--- config.mk ---
export PLATFORM = asap7
export DESIGN_NAME = imem_loader
export DESIGN_NICKNAME = d
export VERILOG_FILES = /design/src/rtl/imem_loader.sv
export SDC_FILE = /design/constraint.sdc
export NUM_CORES = 1
export LEC_CHECK = 0
export ABC_AREA = 0
export BUFFER_PORTS_ARGS = -buffer_cell BUFx2_ASAP7_75t_R
export CORE_MARGIN = 2
export CORE_UTILIZATION = 55
export CORNER = TC
export CTS_BUF_LIST = BUFx8_ASAP7_75t_R
export CTS_CLUSTER_DIAMETER = 40
export DETAILED_ROUTE_END_ITERATION = 6
export GPL_ROUTABILITY_DRIVEN = 1
export PLACE_DENSITY = 0.79
export SYNTH_ARGS = -nofsm -noshare
export SYNTH_HDL_FRONTEND = slang
export SYNTH_SLANG_ARGS = --single-unit
--- constraint.sdc ---
# times in ps, capacitances in fF
create_clock -name clk -period 320 [get_ports clk]
set_input_delay 64 -clock clk [delete_from_list [all_inputs] [get_ports clk]]
set_output_delay 64 -clock clk [all_outputs]
set_load 5 [all_outputs]
--- src/rtl/imem_loader.sv ---
// Streaming IMEM loader: frames of [N_lo, N_hi, 4*N payload bytes, xor checksum] are written
// word by word into instruction memory; the core is held in reset until a frame verifies.
module imem_loader #(
    parameter int unsigned ADDR_WIDTH = 8
) (
    input  logic                  clk,
    input  logic                  rst,
    input  logic                  in_valid,
    input  logic [7:0]            in_data,
    output logic                  in_ready,
    input  logic                  restart,
    output logic                  imem_we,
    output logic [ADDR_WIDTH-1:0] imem_addr,
    output logic [31:0]           imem_wdata,
    output logic                  core_rst,
    output logic                  done,
    output logic                  error
);

    typedef enum logic [2:0] {StHdrLo, StHdrHi, StData, StCsum, StDone, StErr} state_e;

    localparam logic [16:0] Capacity = 17'(1) << ADDR_WIDTH;

    state_e                  state_q, state_d;
    logic [15:0]             n_q, n_d;
    logic [16:0]             word_idx_q, word_idx_d;
    logic [1:0]              byte_idx_q, byte_idx_d;
    logic [31:0]             shift_q, shift_d;
    logic [7:0]              csum_q, csum_d;
    logic                    we_q, we_d;
    logic [ADDR_WIDTH-1:0]   addr_q, addr_d;
    logic [31:0]             wdata_q, wdata_d;

    logic        accept;
    logic [16:0] hdr_n;
    logic        last_word;

    assign accept    = in_valid && in_ready;
    assign hdr_n     = {1'b0, in_data, n_q[7:0]};
    assign last_word = (word_idx_q + 17'd1) == {1'b0, n_q};

    // State register
    always_ff @(posedge clk) begin
        if (rst) begin
            state_q <= StHdrLo;
        end else begin
            state_q <= state_d;
        end
    end

    // Next-state logic
    always_comb begin
        state_d = state_q;
        unique case (state_q)
            StHdrLo: if (accept) state_d = StHdrHi;
            StHdrHi: begin
                if (accept) begin
                    if (hdr_n > Capacity) state_d = StErr;
                    else if (hdr_n == 17'd0) state_d = StCsum;
                    else state_d = StData;
                end
            end
            StData: if (accept && byte_idx_q == 2'd3 && last_word) state_d = StCsum;
            StCsum: if (accept) state_d = (in_data == csum_q) ? StDone : StErr;
            StDone, StErr: if (restart) state_d = StHdrLo;
            default: state_d = StHdrLo;
        endcase
    end

    // Output logic
    always_comb begin
        in_ready = !rst && (state_q == StHdrLo || state_q == StHdrHi ||
                            state_q == StData  || state_q == StCsum);
        done     = (state_q == StDone);
        error    = (state_q == StErr);
        core_rst = (state_q != StDone);
    end

    // Datapath registers
    always_ff @(posedge clk) begin
        if (rst) begin
            n_q        <= '0;
            word_idx_q <= '0;
            byte_idx_q <= '0;
            shift_q    <= '0;
            csum_q     <= '0;
            we_q       <= 1'b0;
            addr_q     <= '0;
            wdata_q    <= '0;
        end else begin
            n_q        <= n_d;
            word_idx_q <= word_idx_d;
            byte_idx_q <= byte_idx_d;
            shift_q    <= shift_d;
            csum_q     <= csum_d;
            we_q       <= we_d;
            addr_q     <= addr_d;
            wdata_q    <= wdata_d;
        end
    end

    always_comb begin
        n_d        = n_q;
        word_idx_d = word_idx_q;
        byte_idx_d = byte_idx_q;
        shift_d    = shift_q;
        csum_d     = csum_q;
        we_d       = 1'b0;
        addr_d     = addr_q;
        wdata_d    = wdata_q;
        unique case (state_q)
            StHdrLo: if (accept) n_d[7:0] = in_data;
            StHdrHi: begin
                if (accept) begin
                    n_d[15:8]  = in_data;
                    word_idx_d = '0;
                    byte_idx_d = '0;
                    csum_d     = '0;
                end
            end
            StData: begin
                if (accept) begin
                    shift_d[{byte_idx_q, 3'b000} +: 8] = in_data;
                    csum_d     = csum_q ^ in_data;
                    byte_idx_d = byte_idx_q + 2'd1;
                    if (byte_idx_q == 2'd3) begin
                        we_d       = 1'b1;
                        addr_d     = word_idx_q[ADDR_WIDTH-1:0];
                        wdata_d    = shift_d;
                        word_idx_d = word_idx_q + 17'd1;
                    end
                end
            end
            StDone, StErr: begin
                if (restart) begin
                    csum_d     = '0;
                    word_idx_d = '0;
                    byte_idx_d = '0;
                end
            end
            default: ;
        endcase
    end

    assign imem_we    = we_q;
    assign imem_addr  = addr_q;
    assign imem_wdata = wdata_q;

endmodule
==> flow_summary.yaml, run 1 <==
outcome:
  status: "complete, but fails checks"
  violations: "negative setup slack"
final_layout:
  drive_above_1_share_pct: 43.2
  num_antenna_cells: 0
  mostFrequentLayoutCell: "DFFHQNx1"
  final_cell_mix: "DFFHQNx1, BUFx3, INVx1"
  nets: 727
  fillers: 690
  area_growth_pct: 18.0
clocking:
  htree_levels: 3
  cts.path.max_buffers: 2
  cts_tree: "done"
  holdBufCountCts: 0
  clk_pin_slew_worst_paths_ps: 22
  cts_buffers: 9
  clock_sinks: 111
  cts_root_buffer: "BUFx8"
  clk_latency_ps: 57
yosys:
  synth-seq-cells: 111
  synth_fp_nets: 622
  yosys_most_used_dff: "DFFHQNx1"
  synthCells: 610
  syn_avg_cell_area_um2: 0.130
  synth.distinct_cells: 37
  seq_area_frac_synth_pct: 40.8
  yosysWarnings: 1
  synthArstFlopShare_pct: 0
  synth_area_um2: 79.3
power:
  ir_drop_uv: 4110
  power_density_nw_per_um2: 8420
  sequentialPowerShare_pct: 53.7
  power.leakage_nw: 98.1
  pwr-share-clk_pct: 35.1
  p_switching_mw: 0.203
  intPower_mw: 0.585
  power_frac_comb_pct: 11.2
  switching_share_pct: 25.7
die:
  rows: 43
  dieArea_um2: 256
  core_area_um2: 139
  die_w_um: 16.0
  pin_count: 57
  fp.dieH_um: 16.0
  initial_core_util_pct: 57.3
setup_path:
  critical_path_class: "register to register"
  crit_arrival_ps: 375
  endpoint_kind: "register"
  start_kind: "register"
  critPathMaxFanout: 5
  reg2regPathDepth: 7
  worst_ep_required_time_ps: 361
min_path:
  hp-class: "input pin to register"
  hold-path-cell-count: 3
timing:
  fin_skew_ps: 4.30
  hold_viol: 0
  final-setup-viol-count: 1
  max_clock_freq_mhz: 3000
  setup_tns_ps: -13.4
  setup_ws_ps: -13.4
  rsz0062_at_grt: "true"
  tightest_slew_ps: 125
  period_minus_slack_ps: 333
  slew_violations: 0
  fin_crit_sh_pct: 104
  slew-limit-headroom_pct: 60.9
grt:
  grt_pass1_wl_mm: 2.57
  grt_pass1_vias: 5191
  grt_max_degree: 67
  track_usage_pct: 7.50
  grt_overflow: 0
placement:
  gp_congestion: 0.587
  dpl.hpwl_mm: 1.19
  pre_cts_ws_ps: -16.6
  port_buffers: 56
drt:
  drc_errors: 0
  drtIter0Drc: 135
  routed-via-count: 5730
  wl_mm: 1.60
  post_drt_wl_per_cell_um: 1.99
  drt-pass1-iter-count: 4
  ant_nets: 0
  routed_via_density: 7.11
run:
  maxCapViolations: 0
through the flow:
stage               utilization (%)  std cells  power, mW  area (um2)  hold slack, ps
global placement               65.1        787      0.527        90.2            52.6
floorplan                         -        610      0.505        79.5            51.4
CTS                            67.5        805      0.791        93.5            34.3
finish                         67.5        806      0.788        93.6            37.4
global route                   67.5        806      0.807        93.6            35.2
detailed placement             65.1        787      0.528        90.2            53.2
area by class of cell:
class / count / area, um2 / area share [%]
Multi-Input combinational cell: 379 / 40.0 / 42.8
Sequential cell: 111 / 32.4 / 34.6
Timing Repair Buffer: 147 / 12.6 / 13.5
Inverter: 67 / 2.96 / 3.16
Tap cell: 86 / 2.51 / 2.68
Clock buffer: 10 / 1.75 / 1.87
Clock inverter: 6 / 1.34 / 1.43
registers in the layout (all words and copies together), names as in the netlist:
name        cells
csum_q          8
byte_idx_q      2
imem_addr       8
imem_wdata     32
word_idx_q     17
state_q         3
shift_q        24
n_q            16
imem_we         1
timing repair:
item | in CTS | in global routing
setup endpoints to repair | 1 | 3
setup buffers | 2 | 1
pin swaps | 13 | 2
gates resized for setup | 0 | 1
worst paths after layout:
path,start,end,slack (ps)
worst max-delay path,word_idx_q[4],state_q[0],-13
worst max register to register,word_idx_q[4],state_q[0],-13
worst min register to register,imem_wdata[8],imem_wdata[8],53
worst min-delay path,restart,state_q[2],37
metal layers:
metal  wire length [um]  GRT usage (%)  part of all wire, %
M2                  604           17.0                   38
M7                    0              0                    0
M6                    0              0                    0
M4                  180           2.46                   11
M3                  775           14.8                   48
M5                   41           2.21                  2.6
cell usage after synthesis, drive strengths merged (2+ instances only):
cell type | count | share of area, %
DFFHQN | 111 | 41
INV | 67 | 3.7
NAND2 | 59 | 6.5
BUF | 53 | 5.2
OA211 | 47 | 6.9
AO21 | 43 | 4.7
OA21 | 36 | 4.6
NOR2 | 28 | 3.1
AOI21 | 21 | 3.1
AND2 | 17 | 1.9
OR3 | 17 | 1.9
XNOR2 | 14 | 2.8
AND3 | 13 | 1.4
OR2 | 12 | 1.4
XOR2 | 12 | 2.4
OAI21 | 11 | 1.6
AO32 | 9 | 1.3
OR4 | 8 | 1.1
OAI22 | 7 | 1.3
OR5 | 6 | 0.90
AND4 | 4 | 0.51
AND5 | 4 | 0.59
NOR3 | 3 | 0.61
AOI211 | 2 | 0.44
worst max-delay path, stage by stage, from the launching register on:
cell and delay, ps:
DFFHQNx1 61, OR4x2 54, OR3x2 42, OR3x2 40
XNOR2x1 23, OR5x1 38, OR5x1 45, AOI21x1 13
power by group through the flow:
stage / registers, mW / logic [mW] / clock network [mW]
after floorplan: 0.441 / 0.0639 / 0
after global placement: 0.440 / 0.0864 / 0
after detailed placement: 0.441 / 0.0873 / 0
after CTS: 0.424 / 0.0877 / 0.279
after global routing: 0.424 / 0.0921 / 0.291
final: 0.424 / 0.0883 / 0.277
logic make-up after synthesis:
family                 after synthesis  synth area share [%]
buffers and inverters              120                  8.90
AND/OR/NAND/NOR                    172                  20.1
flip-flops                         111                  40.8
XOR/XNOR                            26                  5.27
AO/OA/AOI/OAI                      181                  24.9
Note: power is estimated with default switching activity, not from simulation.
==> run 2, diff against run 1 <==
Settings changed: PLACE_DENSITY 0.79 to unset, PLACE_DENSITY_LB_ADDON set to 0.15.
==> run 2 against run 1 <==
The flow still finishes with violations (negative setup slack). Clock skew about the same. Setup slack better by 1.4 ps. Critical path depth unchanged. First-iteration DRC count down 12%. Count of clock-buffer cells in the layout unchanged. Sequential power about the same. Register-to-register slack about the same. Sequential cell count unchanged. Global-route usage up 0.20 points. Clock power down 7.6%. Cell area down 1.8%. Core utilization down 1.2 points. Critical path type unchanged. Critical endpoint unchanged. Largest power group unchanged.
==> flow_summary.yaml, run 2 (synthesis gave the netlist of run 1 again) <==
outcome:
  status: "complete, but fails checks"
  violations: "negative setup slack"
clocking:
  cts.path.max_buffers: 2
  clock_sinks: 111
  cts_tree: "done"
  cts_buffers: 9
  clk_latency_ps: 57
  clk_pin_slew_worst_paths_ps: 20
  cts_root_buffer: "BUFx8"
  ctsResizeCount: 0
  htree_levels: 3
placement:
  post_dp_cell_area_um2: 89.6
  pre_cts_ws_ps: -24.6
  gp_congestion: 0.614
  port_buffers: 56
  dpl.hpwl_mm: 1.20
setup_path:
  critPathMaxFanout: 5
  crit_arrival_ps: 377
  start_kind: "register"
  endpoint_kind: "register"
  critical_path_class: "register to register"
  slowest_stage: "DFFHQNx1"
  worst_ep_required_time_ps: 365
  slowest_delay_ps: 57
  path_delay_family: "simple AND/OR/NAND/NOR gates"
  critPathBufInv: 0
  crit_path_cell_trace: "OR4x1 -> OR3x2 -> OR3x2 -> XNOR2x1 -> OR5x1 -> OR5x1 -> AOI21x1"
die:
  die_w_um: 16.0
  rows: 43
  core_area_um2: 139
  dieArea_um2: 256
  initial_core_util_pct: 57.3
  pin_count: 57
  fp.dieH_um: 16.0
grt:
  grt_max_degree: 67
  grt_pass1_vias: 5300
  track_usage_pct: 7.70
  grt_overflow: 0
  grt_pass1_wl_mm: 2.63
drt:
  drtIter0Drc: 119
  post_drt_wl_per_cell_um: 2.04
  wl_mm: 1.63
  drt-pass1-iter-count: 4
  ant_nets: 0
  routed-via-count: 5725
  drc_errors: 0
  routed_via_density: 7.17
final_layout:
  final_cell_mix: "DFFHQNx1, BUFx3, INVx1"
  largest_register_ffs: 32
  drive_above_1_share_pct: 42.3
  area_growth_pct: 15.8
  num_antenna_cells: 0
  nets: 719
  mostFrequentLayoutCell: "DFFHQNx1"
  fin_area_um2: 91.9
timing:
  hold_viol: 0
  max_clock_freq_mhz: 3010
  fin_crit_sh_pct: 104
  period_minus_slack_ps: 332
  final-setup-viol-count: 1
  slew_violations: 0
  tightest_slew_ps: 76.5
  rsz0062_at_grt: "true"
  slew-limit-headroom_pct: 76.1
  fin_skew_ps: 4.30
  setup_ws_ps: -12.0
run:
  maxCapViolations: 0
power:
  power_density_nw_per_um2: 8340
  power.leakage_nw: 95.8
  ir_drop_uv: 3900
min_path:
  hp-class: "input pin to register"
[run 2: changes by cell type in the layout (fill, tap and decap cells not counted), sizes merged]
cell,before,now
CKINVDC,3,0
BUF,157,149
INV,70,73
[run 2: power by group]
part	internal (mW)	switching, mW	total, mW	leakage, nW
clock network	0.114	0.141	0.256	2.87
registers	0.418	0.00614	0.424	24.4
logic	0.0462	0.0408	0.0871	68.6
[run 2: what timing repair did]
action | 4_1_cts | 5_1_grt
hold buffers | 0 | 0
pin swaps | 1 | 0
setup buffers | 1 | 0
setup endpoints to repair | 1 | 2
cloned | 0 | 0
[run 2: final timing paths]
check                 startpoint              to  slack, ps  cells past startpoint
hold / removal           restart      state_q[2]         41                      3
setup / recovery   word_idx_q[2]      state_q[0]        -12                      7
hold reg to reg   imem_wdata[21]  imem_wdata[21]         53                      1
setup reg to reg   word_idx_q[2]      state_q[0]        -12                      7
[run 2: area by class of cell]
cell class	instances	area, um2
multi-input cells	379	40.0
fillers	753	46.7
flip-flops and latches	111	32.4
inverters	67	2.96
clock buffers	10	1.75
clock inverters	6	0.452
well taps	86	2.51
repair buffers	139	11.8
[run 2: tightest hold or removal path, stage by stage]
cell	delay (ps)
BUFx2	18
OA33x2	21
NOR2x1	8
[run 2: stage by stage]
step | setup TNS [ps] | total power [mW] | instances | hold WS (ps) | utilization, %
2_1_floorplan | -40.6 | 0.505 | 610 | 51.4 | -
3_3_place_gp | -22.8 | 0.527 | 781 | 52.7 | 64.7
3_5_place_dp | -24.6 | 0.528 | 781 | 53.3 | 64.7
4_1_cts | -11.4 | 0.768 | 798 | 38.1 | 66.3
5_1_grt | -22.1 | 0.784 | 798 | 38.7 | 66.3
6_report | -12.0 | 0.767 | 798 | 40.6 | 66.3
[run 2: layer usage]
layer / vias up / GRT usage (%) / wire, um
M1: 2259 / - / -
M2: 3083 / 17.1 / 617
M3: 327 / 15.7 / 803
M4: 56 / 1.92 / 146
M5: 0 / 2.57 / 60
M6: 0 / 0 / 0
M7: - / 0 / 0
